### src/rtl/iot_sensor_pkg.sv
// Shared types and constants for the sensor packet path.
// Holds the UART serialiser state encoding and frame constants.
package iot_sensor_pkg;

  typedef enum logic [2:0] {
    StIdle,
    StStart,
    StData,
    StParity,
    StStop
  } uart_tx_state_e;

  localparam int unsigned UART_DATA_BITS = 8;
  localparam logic        UART_IDLE_LEVEL = 1'b1;

  function automatic logic even_parity(input logic [UART_DATA_BITS-1:0] b);
    return ^b;
  endfunction

endpackage

### src/rtl/pkt_byte_fifo.sv
// Synchronous byte FIFO with level output; pointers carry an extra MSB so
// full and empty are distinguishable without a separate count register.
module pkt_byte_fifo #(
  parameter int unsigned DEPTH = 16,
  parameter int unsigned WIDTH = 8
) (
  input  logic                       clk,
  input  logic                       rst_n,
  input  logic                       wr_en,
  input  logic [WIDTH-1:0]           wr_data,
  input  logic                       rd_en,
  output logic [WIDTH-1:0]           rd_data,
  output logic                       full,
  output logic                       empty,
  output logic [$clog2(DEPTH):0]     level
);

  localparam int unsigned AW = $clog2(DEPTH);
  localparam int unsigned LW = AW + 1;

  logic [WIDTH-1:0] mem [DEPTH];
  logic [AW:0]      wr_ptr_q, rd_ptr_q;

  always_ff @(posedge clk or negedge rst_n) begin
    if (!rst_n) begin
      wr_ptr_q <= '0;
      rd_ptr_q <= '0;
    end else begin
      if (wr_en) wr_ptr_q <= wr_ptr_q + 1'b1;
      if (rd_en) rd_ptr_q <= rd_ptr_q + 1'b1;
    end
  end

  // Storage needs no reset; pointers alone define validity.
  always_ff @(posedge clk) begin
    if (wr_en) mem[wr_ptr_q[AW-1:0]] <= wr_data;
  end

  assign rd_data = mem[rd_ptr_q[AW-1:0]];
  assign level   = wr_ptr_q - rd_ptr_q;
  assign full    = (level == LW'(DEPTH));
  assign empty   = (level == '0);

endmodule

### src/rtl/packet_uart_tx.sv
// Framer-to-UART transmit stage: valid/ack byte capture into a FIFO and an 8N1
// serialiser, LSB first. Define UART_PARITY_EN to add an even-parity bit (8E1).
module packet_uart_tx
  import iot_sensor_pkg::*;
#(
  parameter int unsigned CLKS_PER_BIT = 868,
  parameter int unsigned FIFO_DEPTH   = 16,
  parameter int unsigned ACK_HOLDOFF  = 2
) (
  input  logic                          clk,
  input  logic                          rst_n,
  input  logic [7:0]                    in_data,
  input  logic                          in_valid,
  output logic                          in_ack,
  output logic                          uart_tx,
  output logic                          tx_busy,
  output logic [$clog2(FIFO_DEPTH):0]   fifo_level,
  output logic                          tx_done
);

  localparam int unsigned BAUD_W = (CLKS_PER_BIT > 1) ? $clog2(CLKS_PER_BIT) : 1;
  localparam int unsigned HO_W   = (ACK_HOLDOFF > 0) ? $clog2(ACK_HOLDOFF + 1) : 1;

  logic            fifo_full, fifo_empty, pop, capture;
  logic [7:0]      fifo_rd_data;

  logic            in_ack_q;
  logic [HO_W-1:0] holdoff_q;

  uart_tx_state_e    state_q, state_d;
  logic [BAUD_W-1:0] baud_q, baud_d;
  logic [2:0]        bit_q, bit_d;
  logic [7:0]        shift_q, shift_d;
  logic              tx_done_q, tx_done_d;
  logic              bit_end;

  pkt_byte_fifo #(
    .DEPTH (FIFO_DEPTH),
    .WIDTH (8)
  ) u_fifo (
    .clk     (clk),
    .rst_n   (rst_n),
    .wr_en   (capture),
    .wr_data (in_data),
    .rd_en   (pop),
    .rd_data (fifo_rd_data),
    .full    (fifo_full),
    .empty   (fifo_empty),
    .level   (fifo_level)
  );

  // Holdoff masks in_valid while the framer's registered valid still reflects the taken byte.
  assign capture = in_valid && !fifo_full && (holdoff_q == '0);

  always_ff @(posedge clk or negedge rst_n) begin
    if (!rst_n) begin
      in_ack_q  <= 1'b0;
      holdoff_q <= '0;
    end else begin
      in_ack_q <= capture;
      if (capture)              holdoff_q <= HO_W'(ACK_HOLDOFF);
      else if (holdoff_q != '0) holdoff_q <= holdoff_q - 1'b1;
    end
  end

  assign bit_end = (baud_q == BAUD_W'(CLKS_PER_BIT - 1));

  always_comb begin
    state_d   = state_q;
    baud_d    = baud_q;
    bit_d     = bit_q;
    shift_d   = shift_q;
    tx_done_d = 1'b0;
    pop       = 1'b0;

    if (state_q != StIdle) baud_d = bit_end ? '0 : baud_q + 1'b1;

    case (state_q)
      StIdle: begin
        if (!fifo_empty) begin
          pop     = 1'b1;
          shift_d = fifo_rd_data;
          baud_d  = '0;
          state_d = StStart;
        end
      end
      StStart: begin
        if (bit_end) begin
          bit_d   = '0;
          state_d = StData;
        end
      end
      StData: begin
        if (bit_end) begin
          bit_d = bit_q + 3'd1;
          if (bit_q == 3'(UART_DATA_BITS - 1)) begin
`ifdef UART_PARITY_EN
            state_d = StParity;
`else
            state_d = StStop;
`endif
          end
        end
      end
`ifdef UART_PARITY_EN
      StParity: begin
        if (bit_end) state_d = StStop;
      end
`endif
      StStop: begin
        if (bit_end) begin
          // Chain straight into the next start bit when more bytes are queued.
          if (!fifo_empty) begin
            pop     = 1'b1;
            shift_d = fifo_rd_data;
            state_d = StStart;
          end else begin
            tx_done_d = 1'b1;
            state_d   = StIdle;
          end
        end
      end
      default: state_d = StIdle;
    endcase
  end

  always_ff @(posedge clk or negedge rst_n) begin
    if (!rst_n) begin
      state_q   <= StIdle;
      baud_q    <= '0;
      bit_q     <= '0;
      shift_q   <= '0;
      tx_done_q <= 1'b0;
    end else begin
      state_q   <= state_d;
      baud_q    <= baud_d;
      bit_q     <= bit_d;
      shift_q   <= shift_d;
      tx_done_q <= tx_done_d;
    end
  end

  // Line is decoded from registered state so reset forces it high asynchronously.
  always_comb begin
    uart_tx = UART_IDLE_LEVEL;
    case (state_q)
      StStart:  uart_tx = 1'b0;
      StData:   uart_tx = shift_q[bit_q];
`ifdef UART_PARITY_EN
      StParity: uart_tx = even_parity(shift_q);
`endif
      default:  uart_tx = UART_IDLE_LEVEL;
    endcase
  end

  assign in_ack  = in_ack_q;
  assign tx_busy = (state_q != StIdle);
  assign tx_done = tx_done_q;

endmodule

### config.mk
export PLATFORM = ihp-sg13g2
export DESIGN_NAME = packet_uart_tx
export DESIGN_NICKNAME = d
export VERILOG_FILES = /design/src/rtl/iot_sensor_pkg.sv /design/src/rtl/pkt_byte_fifo.sv /design/src/rtl/packet_uart_tx.sv
export SDC_FILE = /design/constraint.sdc
export NUM_CORES = 1
export LEC_CHECK = 0
export BUFFER_PORTS_ARGS = -buffer_cell sg13g2_buf_2
export CORE_MARGIN = 20
export CORE_UTILIZATION = 48
export DETAILED_ROUTE_END_ITERATION = 16
export GPL_TIMING_DRIVEN = 0
export PLACE_DENSITY = 0.66
export SLEW_MARGIN = 30
export SYNTH_ARGS = -nofsm -noshare
export SYNTH_HDL_FRONTEND = slang
export SYNTH_SLANG_ARGS = --single-unit
export TNS_END_PERCENT = 50
### constraint.sdc
create_clock -name clk -period 1.7 [get_ports clk]
set_input_delay 0.17 -clock clk [delete_from_list [all_inputs] [get_ports clk]]
set_output_delay 0.17 -clock clk [all_outputs]
set_load 0.005 [all_outputs]
# == Word-level counts from Yosys, hierarchy flattened ==
# Memories as Yosys holds them, arrays and structs flattened.
# Index checks and enable logic that the tools add are counted.
# word_totals
ram_bits,128
output_inout_bits,9
mem_count,1
inputBits,11
ff_bits,38
# classes
mux,30
n_reduce_logical,14
eq_ne,11
n_addsub,6
magnitude_cmp,1
# mem_list
memory,depth,width,read_ports,rd_ports_with_merged_regs,write_ports,line,source
u_fifo.mem,16,8,1,0,1,pkt_byte_fifo.sv:21,logic [WIDTH-1:0] mem [DEPTH];
# ops
op,count
$mux 10,4
$mux 3,7
$mux 8,2
$pmux 8 s2,1
$pmux 3 s4,1
$add 10x1->10 const B,1
$add 5x1->5 const B,2
$eq 10x10->1 const B,1
$ne 2x2->1 const B,5
$mux 1,9
$reduce_bool 2->1,4
$eq 3x3->1 const B,2
$pmux 3 s2,1
$eq 5x5->1 const B,1
$logic_not 5->1,1
$reduce_and 5->1,1
$sub 5x5->5,1
$lt 3x4->1 const B,1
$mux 2,2
$pmux 1 s2,2
$add 3x1->3 const B,1
$bmux 1 s3,1
$eq 3x1->1 const B,1
$eq 3x2->1 const B,1
other kinds (8),9

# == Logic depth before layout (Yosys ltp) ==
# Gate-level depths: netlist of run 1.
# logic_depth
word_depth,7
mapped_depth,11
ltp_nobuf,6

# == By module ==
# From an unflattened synthesis of run 1, not the netlist that was laid out.
# unflattened
cells_unflattened,602
area_unflattened_um2,14827.1
# by_module_without_submodules
module,instances,area_each_um2,cells_each
pkt_byte_fifo,1,12082.1,459
packet_uart_tx,1,2745.1,143

# == Least setup slack after synthesis of run 1 ==
# OpenSTA, ideal clock, no wires.
# synth_timing
path_type,reg2reg
from,register u_fifo.rd_ptr_q[2]
to,memory u_fifo.mem[10][0]
stages_incl_launch_ff,12
arrival_ps,1413
setup_slack_ps,165
setup_ps,122
cell_sequence,dfrbpq_1 -> buf_16 -> nand2b_2 -> a21o_1 -> buf_4 -> or4_1 -> and4_1 -> buf_4 -> buf_16 -> o21ai_1 -> buf_8 -> mux2_1
# synth_via
elab_chain_len,7
# synth_rtl
element,line,source
"start, declared",pkt_byte_fifo.sv:22,"logic [AW:0] wr_ptr_q, rd_ptr_q;"
"start signal, assigned",pkt_byte_fifo.sv:30,if (rd_en) rd_ptr_q <= rd_ptr_q + 1'b1;
$sub 5x5->5,pkt_byte_fifo.sv:40,assign level = wr_ptr_q - rd_ptr_q;
$eq 5x5->1,pkt_byte_fifo.sv:41,assign full = (level == LW'(DEPTH));
$logic_not 1->1,packet_uart_tx.sv:53,assign capture = in_valid && !fifo_full && (holdoff_q == '0);
$logic_and 1x1->1 (2 in a row),packet_uart_tx.sv:53,
$mux 1,pkt_byte_fifo.sv:36,if (wr_en) mem[wr_ptr_q[AW-1:0]] <= wr_data;
$mux 1 (implied by the code),pkt_byte_fifo.sv:36,
"end, declared",pkt_byte_fifo.sv:21,
# Every way passes these cells.

# == Worst setup path after layout of run 1 ==
# layout_timing
from,register u_fifo.rd_ptr_q[2]
to,memory u_fifo.mem[12][7]
# The elaborated chain is that of the path after synthesis.

==> out/metrics.cfg, run 1 <==
[run_status]
result_of_the_run=complete, but fails checks
violations=fanout limit, setup timing

[synth]
synth.ff_latch_count=166
yosys_warnings=1
synth.lib_cells_used.distinct=37
synth_cells=669
main_combinational_cell_family_by_area_after_synthesis=multiplexers
cell_area_after_technology_mapping_um2=15400
post_synth_mux_area_share_pct=25.2
synthXorXnorAreaFrac_pct=1.32
synth_compound_gate_area_share_pct=5.32
ys_seq_area_share_pct=53.0
per_instance_average_area_after_synthesis_um2=23.0
basic_gate_share_of_the_synthesized_area_counting_and_or_nand_and_nor_cells_pct=9.19

[pwr]
peakVddDrop_mv=10.9
leakage_nw=914
power-per-cell-area_nw_per_um2=801

[worst_setup_path]
crit_type=flip-flop to flip-flop
critPathArrivalTime_ps=1960
worstPathRequired_ps=1950
path_max_fanout=8
setup.worst_path.start_class=flip-flop
endpoint_kind=flip-flop
worst_r2r_path_depth=11

[floorplanning]
fp-row-count=46
num_io_pins=20
dieHeight_um=219
die_area_um2=47900
tapcell.inserted=0
initial_core_util_pct=49.5
coreArea_um2=31000
die_w_um=219

[drt]
route.detailed.drc=0
route.detailed.wl_per_inst_um=33.0
vias=5964
metal4_wirelength_um=1790
routed_length_on_metal3_um=12800
metal2_layer_wirelength_in_the_final_routing_um=15900
detail_route.first_pass.iterations=4
drt-total-wl_um=30500
avgViaCountPerCell=6.45
initialDrtViolationCount=386
route.antenna.remaining_nets=0

[placed_design]
place_congestion=0.475
post_detailed_placement_cell_area_um2=16700
port_buffers=11
post_dp_hpwl_um=20900

[timing]
rsz_0062_raised_after_global_routing=true
maxSlewHeadroom_pct=82.1
timing.clock.skew_ps=5.72
report.final.hold_viol_count=0
fanout_violations=1
layout_min_cycle_time_ps=1710
layout_worst_path_cycle_share_pct=101
postLayoutSetupSlackWorst_ps=-10.9
worst_slew_pin_slew_ps=448
achievable-frequency_mhz=585
setup_viol_count_final=4
report.final.slew_viol_count=0

[grt]
grt_overflow=0
initial_antenna_violation_count=0
grt_first_pass_wirelength_um=45100
grt_start_max_net_pins=17
grt_pass1_vias=6109
track_usage_pct=8.44

[clock_network]
path_clk_slew_ps=30
number_of_buffers_added_by_the_clock_tree_synthesis_step=49
cts-hold-fix-buffers=0
cts_max_path_buffers=3
numClockSinks=166
htreeDepth=5
clk_latency_ps=370
clock-root-buffer=sg13g2_buf_8
tritoncts_clock_tree=done

[flow_run]
drv.max_cap_violation_count=0

[cells_and_area]
drive_gt1_share_pct=14.2
syn2layout_area_growth_pct=21.7
filler_cell_count=1505
fin_util_pct=60.2
final_cell_mix=164 x sg13g2_dfrbpq_1, 138 x sg13g2_mux2_1, 128 x sg13g2_tiehi
seqCellArea_um2=8140
antenna_cells=0
final_net_count=931
layout.cells.most_common=sg13g2_dfrbpq_1
postLayoutCellArea_um2=18700
combined_area_of_the_multi_input_logic_cells_um2=6360

[worst_hold_path]
worst_hold_path.num_cells=2
hp-class=input pin to flip-flop

logic make-up after synthesis:
logic type,Yosys count
muxes,174
other,1
buffers and inverters,84
xor gates and xnor gates,14
DFF,166
AOI/OAI and AO/OA,80
and+or+nand+nor,150
Yosys cell counts (all sizes together):
master	n	area [um2]
and4	3	43.5
a22oi	16	174
nand4	8	87.1
mux2	138	2500
dfrbpq	166	8130
nand3	15	136
nand3b	4	50.8
nor4	10	120
inv	10	54.4
nor2	25	185
and2	4	36.3
or3	1	12.7
a21oi	14	127
or4	6	87.1
nor3	17	169
a21o	13	165
xor2	8	116
buf	74	855
o21ai	34	308
and3	2	25.4
nand2	29	210
nand2b	8	78.0
tiehi	1	7.26
nor2b	14	134
or2	4	36.3
mux4	36	1370
xnor2	6	87.1
a221oi	3	43.5
what timing repair did:
item	CTS	global route
pin swaps	8	13
gates resized for setup	32	26
setup buffers	8	19
setup endpoints to repair	157	131
power breakdown:
part / internal (mW) / total, mW / switching (mW)
combinational: 1.82 / 3.16 / 1.34
clock: 2.80 / 4.08 / 1.28
sequential: 7.25 / 7.73 / 0.480
total: 11.9 / 15.0 / 3.10
through the flow:
step	power, mW	hold slack, ps	cells	worst slack, ps	TNS (ps)
finish	15.0	75.7	924	-10.9	-23.3
global route	15.5	54.0	924	-125	-5580
CTS	14.8	56.8	905	0.388	0
detailed placement	10.5	254	845	-543	-47560
global placement	10.3	247	807	-0.00422	-0.00422
floorplan	9.67	238	796	165	0
worst paths after layout:
path                       slack [ps]          startpoint                  to
min in group asynchronous         130               rst_n          shift_q[5]
setup reg to reg                  -10  u_fifo.rd_ptr_q[2]   u_fifo.mem[12][7]
hold reg to reg                   260        holdoff_q[0]        holdoff_q[0]
max in group asynchronous        1160               rst_n  u_fifo.wr_ptr_q[0]
setup / recovery                  -10  u_fifo.rd_ptr_q[2]   u_fifo.mem[12][7]
hold / removal                     80          in_data[2]    u_fifo.mem[5][2]
state kept, by name (all words and copies together) (netlist names):
| name | count |
|---|---|
| holdoff_q | 2 |
| bit_q | 3 |
| tx_done | 1 |
| state_q | 3 |
| shift_q | 8 |
| u_fifo.rd_ptr_q | 5 |
| in_ack | 1 |
| u_fifo.wr_ptr_q | 5 |
| u_fifo.mem | 128 |
| baud_q | 10 |
per-layer routing:
| layer | part of all wire [%] | global-route usage, % | up-vias |
|---|---|---|---|
| Metal1 | - | - | 2980 |
| Metal2 | 52 | 21.5 | 2785 |
| Metal3 | 42 | 12.5 | 199 |
| Metal4 | 5.9 | 0.902 | 0 |
| Metal5 | 0 | 0 | - |
worst max-delay path: stages, from the launching register on:
cell	delay, ps
sg13g2_dfrbpq_2	210
sg13g2_buf_16	80
sg13g2_nand2b_2	100
sg13g2_a21o_2	180
sg13g2_or4_1	200
sg13g2_and4_1	110
sg13g2_buf_8	90
sg13g2_buf_16	70
sg13g2_buf_16	70
sg13g2_o21ai_1	140
sg13g2_buf_8	150
sg13g2_mux2_1	180
layout make-up:
| type | instances | area share [%] |
|---|---|---|
| Multi-Input combinational cell | 418 | 34.0 |
| Inverter | 10 | 0.291 |
| Buffer | 71 | 4.62 |
| Clock buffer | 49 | 8.05 |
| Tie cell | 128 | 4.97 |
| Sequential cell | 166 | 43.5 |
| Clock inverter | 6 | 0.175 |
| Timing Repair Buffer | 76 | 4.37 |
Power figures use the tool's default switching activity.
==> run 2, diff against run 1 <==
--- a/config.mk
+++ b/config.mk
@@ -5,6 +5,7 @@
 export SDC_FILE = /design/constraint.sdc
 export NUM_CORES = 1
 export LEC_CHECK = 0
+export ABC_AREA = 1
 export BUFFER_PORTS_ARGS = -buffer_cell sg13g2_buf_2
 export CORE_MARGIN = 20
 export CORE_UTILIZATION = 48
==> out/metrics.cfg, run 2 <==
[synth]
basic_gate_share_of_the_synthesized_area_counting_and_or_nand_and_nor_cells_pct=34.6  ; was 9.19%
most_common_cell_in_the_synthesized_netlist=sg13g2_nand2_1  ; was sg13g2_dfrbpq_1
cell_area_after_technology_mapping_um2=16800  ; was 15400 um2
synth.ff_latch_count=166  ; unchanged
synth_area_leaders=sg13g2_dfrbpq_1 48%, sg13g2_nand4_1 8.8%, sg13g2_nand2_2 8.5%  ; was sg13g2_dfrbpq_1 53%, sg13g2_mux2_1 16%, sg13g2_mux4_1 8.9%
yosysTopAreaCellShare_pct=48.4  ; was 53.0%
ys_dominant_reg_cell=sg13g2_dfrbpq_1  ; unchanged
per_instance_average_area_after_synthesis_um2=15.6  ; was 23.0 um2
synth.lib_cells_used.distinct=31  ; was 37
ys_seq_area_share_pct=48.4  ; was 53.0%
synth_compound_gate_area_share_pct=6.08  ; was 5.32%
synth_cells=1077  ; was 669
post-synth-top-area-cell=sg13g2_dfrbpq_1  ; unchanged
post_synth_mux_area_share_pct=0.216  ; was 25.2%
main_combinational_cell_family_by_area_after_synthesis=simple AND/OR/NAND/NOR gates  ; was multiplexers
yosys_warnings=1  ; unchanged
ys_top_cells_by_count=190 x sg13g2_nand2_1, 166 x sg13g2_dfrbpq_1, 135 x sg13g2_nand4_1  ; was 166 x sg13g2_dfrbpq_1, 138 x sg13g2_mux2_1, 37 x sg13g2_buf_1
synthXorXnorAreaFrac_pct=1.38  ; was 1.32%

[timing]
maxSlewHeadroom_pct=85.6  ; was 82.1%
report.final.hold_viol_count=0  ; unchanged
fanout_violations=1  ; unchanged
rsz_0062_raised_after_global_routing=true  ; unchanged
setup_tns_ps=0  ; was -23.3 ps
report.final.slew_viol_count=0  ; unchanged
timing.clock.skew_ps=6.84  ; was 5.72 ps
layout_worst_path_cycle_share_pct=95.4  ; was 101%
layout_min_cycle_time_ps=1620  ; was 1710 ps
setup_viol_count_final=0  ; was 4
worst_slew_pin_slew_ps=361  ; was 448 ps
achievable-frequency_mhz=616  ; was 585 MHz

[pwr]
switching_share_pct=26.4  ; was 20.7%
internal_power_mw=11.8  ; was 11.9 mW
peakVddDrop_mv=38.1  ; was 10.9 mV
share_seq_of_total_power_pct=47.2  ; was 51.6%
leakage_nw=954  ; was 914 nW
pwr-share-clk_pct=25.8  ; was 27.3%
power-per-cell-area_nw_per_um2=771  ; was 801 nW/um2
power_frac_comb_pct=27.0  ; was 21.1%
netSwitchingPower_mw=4.23  ; was 3.10 mW

[worst_setup_path]
crit_buf_inv=8  ; was 5
endpoint_kind=flip-flop  ; unchanged
critPathArrivalTime_ps=1870  ; was 1960 ps
path_max_fanout=8  ; unchanged
slowest_delay_ps=180  ; was 210 ps
crit_type=flip-flop to flip-flop  ; unchanged
critPathMostFrequentCell=sg13g2_buf_16  ; unchanged
worstPathRequired_ps=1950  ; about the same
worst-r2r-setup-slack_ps=80  ; was -10 ps
worst_setup_path_endpoint=u_fifo.mem[2][1]  ; was u_fifo.mem[12][7]
worst_setup_path_startpoint=u_fifo.rd_ptr_q[2]  ; unchanged
r2r_end=u_fifo.mem[2][1]  ; was u_fifo.mem[12][7]
setup.worst_path.start_class=flip-flop  ; unchanged
timing.critical_path.cells=buf_8 > inv_8 > buf_16 > nor2_2 > nor2_2 > xnor2_1 > nor2_2 > nand2_2 > nor2_2 > a21oi_2 > buf_8 > buf_16 > buf_16 > buf_16 > buf_16 > nand4_1 > nand2_1  ; was buf_16 > nand2b_2 > a21o_2 > or4_1 > and4_1 > buf_8 > buf_16 > buf_16 > o21ai_1 > buf_8 > mux2_1
worst_r2r_path_depth=17  ; was 11
rr_startpoint=u_fifo.rd_ptr_q[2]  ; unchanged
crit_slowest_cell=sg13g2_dfrbpq_1  ; was sg13g2_dfrbpq_2
cp.depth=17  ; was 11
cpLargestDelayFamily=buffers and inverters  ; unchanged

[grt]
grt_start_max_net_pins=17  ; unchanged
grt_pass1_vias=8537  ; was 6109
grt_overflow=0  ; unchanged
initial_antenna_violation_count=0  ; unchanged
track_usage_pct=11.0  ; was 8.44%
grt_first_pass_wirelength_um=62600  ; was 45100 um

[clock_network]
numClockSinks=166  ; unchanged
path_clk_slew_ps=30  ; about the same
number_of_buffers_added_by_the_clock_tree_synthesis_step=49  ; unchanged
clk_latency_ps=380  ; was 370 ps
tritoncts_clock_tree=done  ; unchanged
clock-root-buffer=sg13g2_buf_8  ; unchanged
htreeDepth=5  ; unchanged
cts_max_path_buffers=3  ; unchanged

[floorplanning]
dieHeight_um=227  ; was 219 um
die_area_um2=51600  ; was 47900 um2
tapcell.inserted=0  ; unchanged
coreArea_um2=33900  ; was 31000 um2
fp-row-count=48  ; was 46
num_io_pins=20  ; unchanged
initial_core_util_pct=49.6  ; was 49.5%
die_w_um=227  ; was 219 um

[cells_and_area]
antenna_cells=0  ; unchanged
number_of_flip_flops_in_the_largest_register=128  ; unchanged
final_cell_mix=188 x sg13g2_nand2_1, 165 x sg13g2_dfrbpq_1, 135 x sg13g2_nand4_1  ; was 164 x sg13g2_dfrbpq_1, 138 x sg13g2_mux2_1, 128 x sg13g2_tiehi
final_net_count=1387  ; was 931
fin_util_pct=61.4  ; was 60.2%
syn2layout_area_growth_pct=23.8  ; was 21.7%
layout.cells.most_common=sg13g2_nand2_1  ; was sg13g2_dfrbpq_1
drive_gt1_share_pct=21.4  ; was 14.2%

[drt]
route.antenna.remaining_nets=0  ; unchanged
avgViaCountPerCell=6.24  ; was 6.45
route.detailed.drc=0  ; unchanged
drt-total-wl_um=42300  ; was 30500 um
detail_route.first_pass.iterations=4  ; unchanged
route.detailed.wl_per_inst_um=30.6  ; was 33.0 um
vias=8614  ; was 5964
initialDrtViolationCount=628  ; was 386

[worst_hold_path]
hold_crit_start=in_data[1]  ; was in_data[2]
hp-class=input pin to flip-flop  ; unchanged

[placed_design]
port_buffers=11  ; unchanged
place_congestion=0.490  ; was 0.475
post_dp_hpwl_um=31700  ; was 20900 um

[run_status]
result_of_the_run=complete, but fails checks  ; unchanged
violations=fanout limit  ; was fanout limit, setup timing

[flow_run]
drv.max_cap_violation_count=0  ; unchanged

## run 2: changes by cell type in the layout (fill, tap and decap cells not counted), sizes merged, moves of 13 or more
cell and change:
nand2b +43, nand3 +55, o21ai +21, mux2 -136, nor3 -15, mux4 -36, nor2 +13, nand2 +292
nand4 +127, inv +41, buf +83
## run 2: cells by family after synthesis
family,after synthesis
other,1
AND/OR/NAND/NOR,630
buffers and inverters,160
flip-flops,166
AO/OA/AOI/OAI,102
XOR/XNOR,16
multiplexers,2
## run 2: worst min path at each step
stage,to,slack [ps],depth (start not counted)
floorplan,holdoff_q[0],230,1
global placement,holdoff_q[0],240,1
detailed placement,holdoff_q[0],240,1
CTS,u_fifo.mem[7][0],80,3
global route,u_fifo.mem[7][0],90,3
finish,u_fifo.mem[7][1],100,3
## run 2: area by class of cell
class	instances	area [um2]
clock inverter	6	32.7
sequential	166	8130
fill	1797	13100
multi-input combinational	750	7120
clock buffer	49	1500
inverter	51	308
timing repair buffer	121	1400
buffer	109	1360
tie	128	929
## run 2: layer usage
layer | share of wire [%] | vias up | global-route usage (%) | wire length [um]
Metal5 | 0.13 | - | 0 | 56
Metal3 | 45 | 386 | 17.9 | 19200
Metal2 | 46 | 3980 | 26.1 | 19600
Metal1 | - | 4239 | - | -
Metal4 | 8.1 | 9 | 0.865 | 3410
## run 2: what timing repair did
item                       4_1_cts  5_1_grt
setup buffers                    9       17
hold buffers                     0        0
resized for setup               27       64
setup endpoints to repair      156      142
pin swaps                        6       19
## run 2: metrics by stage
step	power, mW	worst slack [ps]	area [um2]	cells	hold WS, ps
2_1_floorplan	9.91	374	17700	1204	232
3_3_place_gp	10.9	54.0	17800	1215	240
3_5_place_dp	11.3	-660	18400	1299	243
4_1_cts	15.5	-35.3	20100	1363	80.5
5_1_grt	16.6	-21.0	20800	1380	93.2
6_report	16.0	77.4	20800	1380	104
## run 2: power groups by stage
| stage | clock (mW) | sequential (mW) | combinational, mW |
|---|---|---|---|
| final | 4.14 | 7.56 | 4.33 |
| after global placement | 0 | 7.58 | 3.37 |
| after global routing | 4.33 | 7.64 | 4.66 |
| after floorplan | 0 | 7.44 | 2.47 |
| after detailed placement | 0 | 7.60 | 3.70 |
| after CTS | 4.15 | 7.56 | 3.83 |
## run 2: worst reg2reg max path, stage delays in order (launching register included)
cell and delay [ps]:
sg13g2_dfrbpq_1 180, sg13g2_buf_8 80, sg13g2_inv_8 30, sg13g2_buf_16 80, sg13g2_nor2_2 70, sg13g2_nor2_2 40
sg13g2_xnor2_1 120, sg13g2_nor2_2 90, sg13g2_nand2_2 50, sg13g2_nor2_2 120, sg13g2_a21oi_2 100, sg13g2_buf_8 100
sg13g2_buf_16 80, sg13g2_buf_16 80, sg13g2_buf_16 80, sg13g2_buf_16 70, sg13g2_nand4_1 60, sg13g2_nand2_1 70
==> run 3, diff against run 2 <==
--- a/config.mk
+++ b/config.mk
@@ -11,7 +11,7 @@
 export CORE_UTILIZATION = 48
 export DETAILED_ROUTE_END_ITERATION = 16
 export GPL_TIMING_DRIVEN = 0
-export PLACE_DENSITY = 0.66
+export PLACE_DENSITY_LB_ADDON = 0.2
 export SLEW_MARGIN = 30
 export SYNTH_ARGS = -nofsm -noshare
 export SYNTH_HDL_FRONTEND = slang
==> out/metrics.cfg, run 3 (synthesis results as in run 2) <==
[run_status]
result_of_the_run=complete, but fails checks  ; unchanged
violations=fanout limit  ; unchanged

[worst_setup_path]
critPathArrivalTime_ps=1920  ; was 1870 ps
setup.worst_path.start_class=flip-flop  ; unchanged
worstPathRequired_ps=1960  ; was 1950 ps
endpoint_kind=flip-flop  ; unchanged
path_max_fanout=8  ; unchanged
rr_startpoint=u_fifo.rd_ptr_q[2]  ; unchanged
crit_type=flip-flop to flip-flop  ; unchanged
r2r_end=u_fifo.mem[4][6]  ; was u_fifo.mem[2][1]
worst_r2r_path_depth=18  ; was 17
worst-r2r-setup-slack_ps=40  ; was 80 ps

[drt]
detail_route.first_pass.iterations=5  ; was 4
route.detailed.drc=0  ; unchanged
route.antenna.remaining_nets=0  ; unchanged
initialDrtViolationCount=671  ; was 628
metal4_wirelength_um=3290  ; was 3410 um
route.detailed.wl_per_inst_um=30.4  ; was 30.6 um
drt-total-wl_um=42000  ; was 42300 um
routed_length_on_metal3_um=18900  ; was 19200 um
metal2_layer_wirelength_in_the_final_routing_um=19700  ; was 19600 um
avgViaCountPerCell=6.28  ; was 6.24
vias=8669  ; was 8614

[clock_network]
numClockSinks=166  ; unchanged
number_of_buffers_added_by_the_clock_tree_synthesis_step=49  ; unchanged
cts_max_path_buffers=3  ; unchanged
clock-root-buffer=sg13g2_buf_8  ; unchanged
clk_latency_ps=380  ; about the same
tritoncts_clock_tree=done  ; unchanged
htreeDepth=5  ; unchanged
path_clk_slew_ps=30  ; about the same

[grt]
initial_antenna_violation_count=0  ; unchanged
grt_use_metal2_pct=25.4  ; was 26.1%
grt_pass1_vias=8662  ; was 8537
grt_start_max_net_pins=17  ; unchanged
gr-usage-metal3_pct=17.6  ; was 17.9%
grtUsagemetal4_pct=1.28  ; was 0.865%
grt_first_pass_wirelength_um=62300  ; was 62600 um
track_usage_pct=10.9  ; was 11.0%
grt_overflow=0  ; unchanged
grt.busiest_layer=Metal2  ; unchanged

[timing]
fanout_violations=1  ; unchanged
worst_slew_pin_slew_ps=364  ; was 361 ps
setup_tns_ps=0  ; unchanged
layout_min_cycle_time_ps=1660  ; was 1620 ps
worst_hold_slack_ps=87.5  ; was 104 ps
layout_worst_path_cycle_share_pct=97.7  ; was 95.4%
timing.clock.skew_ps=16.7  ; was 6.84 ps
report.final.slew_viol_count=0  ; unchanged
postLayoutSetupSlackWorst_ps=40.0  ; was 77.4 ps
maxSlewHeadroom_pct=85.5  ; was 85.6%
report.final.hold_viol_count=0  ; unchanged
achievable-frequency_mhz=602  ; was 616 MHz
setup_viol_count_final=0  ; unchanged
rsz_0062_raised_after_global_routing=true  ; unchanged

[floorplanning]
dieHeight_um=227  ; unchanged
num_io_pins=20  ; unchanged
initial_core_util_pct=49.6  ; unchanged
die_area_um2=51600  ; unchanged
fp-row-count=48  ; unchanged
tapcell.inserted=0  ; unchanged
coreArea_um2=33900  ; unchanged
die_w_um=227  ; unchanged

[cells_and_area]
final_cell_mix=187 x sg13g2_nand2_1, 166 x sg13g2_dfrbpq_1, 135 x sg13g2_nand4_1  ; was 188 x sg13g2_nand2_1, 165 x sg13g2_dfrbpq_1, 135 x sg13g2_nand4_1
seqCellArea_um2=8130  ; about the same
number_of_flip_flops_in_the_largest_register=128  ; unchanged
syn2layout_area_growth_pct=23.3  ; was 23.8%
combined_area_of_the_multi_input_logic_cells_um2=7130  ; was 7120 um2
drive_gt1_share_pct=21.4  ; about the same
filler_cell_count=1748  ; was 1797
final_net_count=1388  ; was 1387
fin_util_pct=61.1  ; was 61.4%
layout.cells.most_common=sg13g2_nand2_1  ; unchanged
antenna_cells=0  ; unchanged

[placed_design]
port_buffers=11  ; unchanged
placement.setup.worst_slack_ps=-576  ; was -660 ps
post_dp_hpwl_um=31600  ; was 31700 um
place_congestion=0.550  ; was 0.490

[pwr]
power-per-cell-area_nw_per_um2=773  ; was 771 nW/um2
leakage_nw=965  ; was 954 nW
peakVddDrop_mv=12.0  ; was 38.1 mV
total_power_mw=16.0  ; about the same

[worst_hold_path]
min_delay_worst_endpoint=u_fifo.mem[7][6]  ; was u_fifo.mem[7][1]
hold_crit_start=in_data[6]  ; was in_data[1]
hp-class=input pin to flip-flop  ; unchanged
worst_hold_path.num_cells=3  ; unchanged

[flow_run]
drv.max_cap_violation_count=0  ; unchanged

==> run 3: layer usage <==
layer,share of wire (%),up-vias
Metal2,47,3999
Metal5,0.58,-
Metal3,45,403
Metal4,7.8,22
Metal1,-,4245
==> run 3: where the power goes <==
part           internal [mW]  total, mW  switching (mW)
combinational           1.89       4.28            2.38
sequential              7.06       7.57           0.511
clock                   2.80       4.16            1.36
total                   11.8       16.0            4.25
==> run 3: worst max path at each step <==
stage	from	endpoint	slack, ps
floorplan	u_fifo.wr_ptr_q[0]	u_fifo.mem[3][3]	370
global placement	u_fifo.rd_ptr_q[0]	shift_q[5]	60
detailed placement	u_fifo.rd_ptr_q[2]	u_fifo.mem[13][7]	-580
CTS	u_fifo.wr_ptr_q[0]	fifo_level[2]	-10
global route	u_fifo.rd_ptr_q[2]	u_fifo.mem[8][7]	-100
finish	u_fifo.rd_ptr_q[2]	u_fifo.mem[4][6]	40
==> run 3: timing repair <==
action	in CTS	in global routing
pin swaps	7	18
setup endpoints to repair	138	125
hold buffers	0	0
setup buffers	16	14
resized for setup	22	71
==> run 3: stage by stage <==
stage          cell area [um2]  std cells
2_1_floorplan            17700       1204
3_3_place_gp             17800       1215
3_5_place_dp             18400       1299
4_1_cts                  20200       1370
5_1_grt                  20700       1381
6_report                 20700       1381
==> run 3: worst max-delay path, stage by stage, from the launching register on <==
cell and delay, ps:
sg13g2_dfrbpq_1 190, sg13g2_buf_8 80, sg13g2_inv_8 30, sg13g2_buf_16 60, sg13g2_nor2_2 60, sg13g2_nor2_2 50
sg13g2_xnor2_1 110, sg13g2_buf_1 90, sg13g2_nor2_2 50, sg13g2_nand2_2 50, sg13g2_nor2_2 120, sg13g2_a21oi_2 100
sg13g2_buf_8 100, sg13g2_buf_16 70, sg13g2_buf_16 80, sg13g2_buf_8 80, sg13g2_buf_8 80, sg13g2_nand4_1 50
sg13g2_nand2_1 60
==> run 3: final cells by class <==
class                           count  share of cell area, %
Sequential cell                   166                   39.3
Tie cell                          128                   4.49
Timing Repair Buffer              122                   6.53
Clock inverter                      6                  0.158
Inverter                           51                   1.49
Buffer                            109                   6.39
Multi-Input combinational cell    750                   34.4
Clock buffer                       49                   7.26
